===== src/rtl/cmov_wb_stage_pkg.sv =====
// Shared processor definitions for the writeback stage: data/address widths,
// buffer occupancy encoding and the commit-counter ceiling.
package cmov_wb_stage_pkg;

  localparam int DW = 32;
  localparam int AW = 5;

  typedef enum logic [1:0] {
    OCC_EMPTY = 2'd0,
    OCC_ONE   = 2'd1,
    OCC_FULL  = 2'd2
  } occ_e;

  localparam logic [15:0] CMOV_CNT_MAX = 16'hFFFF;

endpackage


===== src/rtl/cmov_wb_stage_fwd_match.sv =====
// Picks the youngest valid buffered result whose rd matches a decode operand address.
// Purely combinational; address 0 never hits and a miss returns zero.
module wb_fwd_match #(
  parameter int DW = cmov_wb_stage_pkg::DW,
  parameter int AW = cmov_wb_stage_pkg::AW
) (
  input  logic [AW-1:0] addr,
  input  logic          old_vld,
  input  logic [AW-1:0] old_rd,
  input  logic [DW-1:0] old_val,
  input  logic          yng_vld,
  input  logic [AW-1:0] yng_rd,
  input  logic [DW-1:0] yng_val,
  output logic          hit,
  output logic [DW-1:0] val
);

  always_comb begin
    hit = 1'b0;
    val = '0;
    if (addr != '0) begin
      if (yng_vld && (yng_rd == addr)) begin
        hit = 1'b1;
        val = yng_val;
      end else if (old_vld && (old_rd == addr)) begin
        hit = 1'b1;
        val = old_val;
      end
    end
  end

endmodule


===== src/rtl/cmov_wb_stage.sv =====
// Writeback stage: 2-entry in-order buffer to the register file with operand forwarding.
// Push-to-rf_we latency 1 cycle when empty; ex_ready drops when full, rf_ready stalls the head.
module cmov_wb_stage
  import cmov_wb_stage_pkg::*;
#(
  parameter int DW = cmov_wb_stage_pkg::DW,
  parameter int AW = cmov_wb_stage_pkg::AW
) (
  input  logic          clk,
  input  logic          rst,
  input  logic          ex_valid,
  output logic          ex_ready,
  input  logic [DW-1:0] ex_result,
  input  logic [AW-1:0] ex_rd,
  input  logic          ex_regwrite,
  input  logic          ex_iscmov,
  output logic          rf_we,
  input  logic          rf_ready,
  output logic [AW-1:0] rf_waddr,
  output logic [DW-1:0] rf_wdata,
  input  logic [AW-1:0] fw_rs_addr,
  input  logic [AW-1:0] fw_rt_addr,
  output logic          fw_rs_hit,
  output logic          fw_rt_hit,
  output logic [DW-1:0] fw_rs_val,
  output logic [DW-1:0] fw_rt_val,
  output logic [15:0]   cmov_count
);

  occ_e          occ_q, occ_d;
  logic          rd_ptr_q, wr_ptr_q;
  logic [DW-1:0] res_q [2];
  logic [AW-1:0] rd_q  [2];
  logic          cm_q  [2];
  logic [15:0]   cnt_q;
  logic          push, pop;

  // Reset gates ex_ready directly so nothing is accepted while rst is held.
  assign ex_ready   = !rst && (occ_q != OCC_FULL);
  assign push       = ex_valid && ex_ready && ex_regwrite && (ex_rd != '0);
  assign rf_we      = (occ_q != OCC_EMPTY);
  assign pop        = rf_we && rf_ready;
  assign rf_waddr   = rd_q[rd_ptr_q];
  assign rf_wdata   = res_q[rd_ptr_q];
  assign cmov_count = cnt_q;

  always_comb begin
    occ_d = occ_q;
    case ({push, pop})
      2'b10: occ_d = (occ_q == OCC_EMPTY) ? OCC_ONE : OCC_FULL;
      2'b01: occ_d = (occ_q == OCC_FULL) ? OCC_ONE : OCC_EMPTY;
      default: occ_d = occ_q;
    endcase
  end

  always_ff @(posedge clk) begin
    if (rst) begin
      occ_q    <= OCC_EMPTY;
      rd_ptr_q <= 1'b0;
      wr_ptr_q <= 1'b0;
      cnt_q    <= '0;
    end else begin
      occ_q <= occ_d;
      if (push) wr_ptr_q <= ~wr_ptr_q;
      if (pop)  rd_ptr_q <= ~rd_ptr_q;
      if (pop && cm_q[rd_ptr_q] && (cnt_q != CMOV_CNT_MAX)) cnt_q <= cnt_q + 16'd1;
    end
  end

  // Payload storage needs no reset: occupancy alone decides which entries are live.
  always_ff @(posedge clk) begin
    if (push) begin
      res_q[wr_ptr_q] <= ex_result;
      rd_q[wr_ptr_q]  <= ex_rd;
      cm_q[wr_ptr_q]  <= ex_iscmov;
    end
  end

  wb_fwd_match #(.DW(DW), .AW(AW)) u_fwd_rs (
    .addr    (fw_rs_addr),
    .old_vld (occ_q != OCC_EMPTY),
    .old_rd  (rd_q[rd_ptr_q]),
    .old_val (res_q[rd_ptr_q]),
    .yng_vld (occ_q == OCC_FULL),
    .yng_rd  (rd_q[~rd_ptr_q]),
    .yng_val (res_q[~rd_ptr_q]),
    .hit     (fw_rs_hit),
    .val     (fw_rs_val)
  );

  wb_fwd_match #(.DW(DW), .AW(AW)) u_fwd_rt (
    .addr    (fw_rt_addr),
    .old_vld (occ_q != OCC_EMPTY),
    .old_rd  (rd_q[rd_ptr_q]),
    .old_val (res_q[rd_ptr_q]),
    .yng_vld (occ_q == OCC_FULL),
    .yng_rd  (rd_q[~rd_ptr_q]),
    .yng_val (res_q[~rd_ptr_q]),
    .hit     (fw_rt_hit),
    .val     (fw_rt_val)
  );

endmodule

===== config.mk =====
export PLATFORM = ihp-sg13g2
export DESIGN_NAME = cmov_wb_stage
export DESIGN_NICKNAME = d
export VERILOG_FILES = /design/src/rtl/cmov_wb_stage_pkg.sv /design/src/rtl/cmov_wb_stage_fwd_match.sv /design/src/rtl/cmov_wb_stage.sv
export SDC_FILE = /design/constraint.sdc
export NUM_CORES = 1
export LEC_CHECK = 0
export BUFFER_PORTS_ARGS = -buffer_cell sg13g2_buf_1
export CAP_MARGIN = 25
export CORE_MARGIN = 18
export CORE_UTILIZATION = 50
export DETAILED_ROUTE_END_ITERATION = 12
export PLACE_DENSITY = 0.83
export SYNTH_ARGS = -nofsm -noshare
export SYNTH_HDL_FRONTEND = slang
export SYNTH_SLANG_ARGS = --single-unit

===== constraint.sdc =====
create_clock -name clk -period 1.35 [get_ports clk]
set_clock_uncertainty 0.05 [all_clocks]
set_input_delay 0.135 -clock clk [delete_from_list [all_inputs] [get_ports clk]]
set_output_delay 0.135 -clock clk [all_outputs]
set_load 0.01 [all_outputs]

==> impl_metrics.tcl <==
set metrics [dict create \
    status "complete, but fails checks" \
    violations "max-fanout violations, negative setup slack" \
    die_x_um 186 \
    hpwl_um 20200 \
    ys_seq_elements 97 \
    slowest_stage "dfrbpq_2" \
    grt_setup_unrepaired "yes" \
    die-area_um2 34500 \
    finalCritPeriodShare_pct 144 \
    finalPower_w 0.00918 \
    drtAntennaViolNets 0 \
    drt_first_pass_iters 5 \
    rr_worst_depth 11 \
    setup_viol 90 \
    clk_latency_ns 0.30 \
    totalWireLength_um 26500 \
    nets 1096 \
    min_path_type "in -> reg" \
    power_density_nw_per_um2 568 \
    fp.coreArea_um2 22000 \
    clk_path_buf_depth 2 \
    antenna_cells 0 \
    critPathMostFrequentCell "buf_2" \
    r2r-end "cmov_count[7]" \
    synth_comb_area_leader "multiplexers" \
    worst_setup_path_end_kind "primary output" \
    maxSlewViolCount 0 \
    synth_top_flop_cell "dfrbpq_1" \
    slew_headroom_pct 87.8 \
    crit_arrival_ns 1.75 \
    cts.clk_slew.worst_paths_ns 0.03 \
    maxCapViolCount 0 \
    synthCells 614 \
    yosysWarnings 1 \
    place.gp.congestion 0.587 \
    leakagePower_nw 508 \
    hold_depth 2 \
    antenna_found_initial 0 \
    vias 5711 \
    rrSetupSlack_ns -0.16 \
    globalRouteTotalUtil_pct 9.98 \
    setup_slack_ns -0.588 \
    fmax_mhz 516 \
    worst_pin_slew_ns 0.307 \
    avgSynthCellArea_um2 18.2 \
    cts.sinks 97 \
    place_ws_ns -0.245 \
    synthMuxAreaShare_pct 25.0 \
    hp-start "ex_result[2]" \
    wl_metal3_um 10900 \
    synth_xor_xnor_area_share_pct 4.28 \
    critPathLaunchType "flip-flop" \
    syn_area_um2 11200 \
    drt_iter0_markers 397 \
    numCtsBuffers 17 \
    portBuffers 173 \
    drive_gt1_share_pct 21.7 \
    grt_pass1_vias 5698 \
    taps 0 \
    grt_max_degree 17 \
    cts_tree "built" \
    gr-total-overflow 0 \
    hold-path-endpoint "res_q[0][2]" \
    area_delta_synth_final_pct 44.3 \
    via_per_inst 5.41 \
    routed-wl-metal4_um 1050 \
    drc 0 \
    synthDistinctLibCells 32 \
    period_needed_ns 1.94 \
    die_h_um 186 \
    ys_seq_area_share_pct 42.4 \
    crit_type "reg -> out" \
    pin_count 174 \
    required_ns 1.16 \
    path_max_fanout 7 \
    grt_first_pass_wirelength_um 39200 \
    cts_root_buf "buf_8" \
    ir_drop_v 0.0117 \
    yosys.area_share.simple_pct 14.8 \
    path_cells "mux2_2 -> xor2_1 -> nor3_2 -> nand4_1 -> nand2b_2 -> buf_8 -> buf_2 -> o21ai_1 -> buf_2" \
    synth-compound-area-share_pct 6.27 \
    slowest_delay_ns 0.23 \
    wl_metal2_um 14500 \
    htreeDepth 4 \
    drv_fanout 1 \
    num_rows 39 \
    wl_per_cell_um 25.1 \
    start_util_pct 50.9 \
    hold_viol 0 \
]
## cell usage in the layout, fill, tap and decap left out, types with 30 or more instances in the layout
| cell | synthesis | layout |
|---|---|---|
| inv_1 | 36 | 51 |
| nand2_1 | 44 | 44 |
| nand3_1 | 36 | 36 |
| buf_2 | 4 | 75 |
| buf_1 | 16 | 201 |
| dlygate4sd3_1 | 0 | 33 |
| o21ai_1 | 65 | 65 |
| mux2_1 | 117 | 113 |
| nand2_2 | 30 | 30 |
| tiehi | 1 | 97 |
| dfrbpq_1 | 97 | 95 |
| mux2_2 | 34 | 38 |
## cell type report
type                            instances  area (um2)
Timing Repair Buffer                  357        3960
Tie cell                               97         704
Fill cell                             929        5850
Clock inverter                         15        81.6
Multi-Input combinational cell        437        5710
Sequential cell                        97        4760
Clock buffer                           17         749
Inverter                               36         196
## per-stage QoR
stage | cells | hold WS [ns] | instance area [um2] | utilization, % | TNS (ns)
after floorplan | 710 | 0.199 | 12000 | - | -1.24
after global placement | 965 | 0.260 | 13900 | 63.1 | -11.28
after detailed placement | 965 | 0.262 | 13900 | 63.1 | -14.37
after CTS | 1045 | 0.00706 | 15900 | 72.1 | -35.03
after global routing | 1056 | 0.00528 | 16200 | 73.4 | -46.02
final | 1056 | 0.0245 | 16200 | 73.4 | -35.54
## worst max path at each step
stage                         end  slack, ns  cells after the start
detailed placement  fw_rt_val[12]      -0.25                      9
CTS                 fw_rs_val[12]      -0.53                      9
global route        fw_rs_val[26]      -0.69                      9
global placement     fw_rs_val[2]      -0.19                      9
finish              fw_rs_val[26]      -0.59                      9
floorplan           fw_rs_val[10]      -0.03                      9
## report_power, final
| part | internal (W) | total [W] | switching, W |
|---|---|---|---|
| combinational | 0.000927 | 0.00169 | 0.000763 |
| sequential | 0.00454 | 0.00479 | 0.000248 |
| clock | 0.00181 | 0.00270 | 0.000896 |
| total | 0.00727 | 0.00918 | 0.00191 |
## worst max-delay path: cells and delay by family (launching register included)
kind,cells,cell delay (ns)
xor+xnor,1,0.11
mux,1,0.22
buf+inv,3,0.33
compound gates,1,0.14
simple gates,3,0.41
flops,1,0.23
## cells in the mapped netlist, types with 4 or more instances
cell type,n,area [um2]
mux2_1,117,2120
dfrbpq_1,97,4750
o21ai_1,65,590
nand2_1,44,319
inv_1,36,196
nand3_1,36,327
mux2_2,34,679
nand2_2,30,327
xnor2_1,18,261
nor2_1,17,123
buf_1,16,116
xor2_1,15,218
nand4_1,13,142
buf_4,12,174
a21oi_1,11,99.8
buf_8,10,236
nor2b_1,6,54.4
nor4_1,6,65.3
buf_2,4,36.3
nor3_1,4,36.3
nor3_2,4,65.3
## timing repair
item	CTS	global route
pin swaps	32	32
endpoints found under the hold margin	65	0
setup buffers	15	14
resized for setup	94	35
hold buffers	33	0
endpoints found under the setup margin	99	139
## state kept, by name, indices dropped and copies added (netlist names), named ones only
register	flops
cm_q	2
cmov_count	16
occ_q	2
rd_ptr_q	1
rd_q	10
res_q	64
wr_ptr_q	1
## cells by family after synthesis
family | Yosys count
xor gates and xnor gates | 33
other | 1
buffers and inverters | 79
and+or+nand+nor | 176
AOI/OAI and AO/OA | 77
DFF | 97
muxes | 151
## metal layers
metal | global-route usage (%) | vias to the layer above | part of all wire, %
Metal1 | - | 2983 | -
Metal2 | 26.1 | 2538 | 55
Metal3 | 14.9 | 188 | 41
Metal4 | 0.170 | 2 | 4.0
Metal5 | 0 | - | 0.0075
No activity file was read; power rests on OpenSTA's default activity.
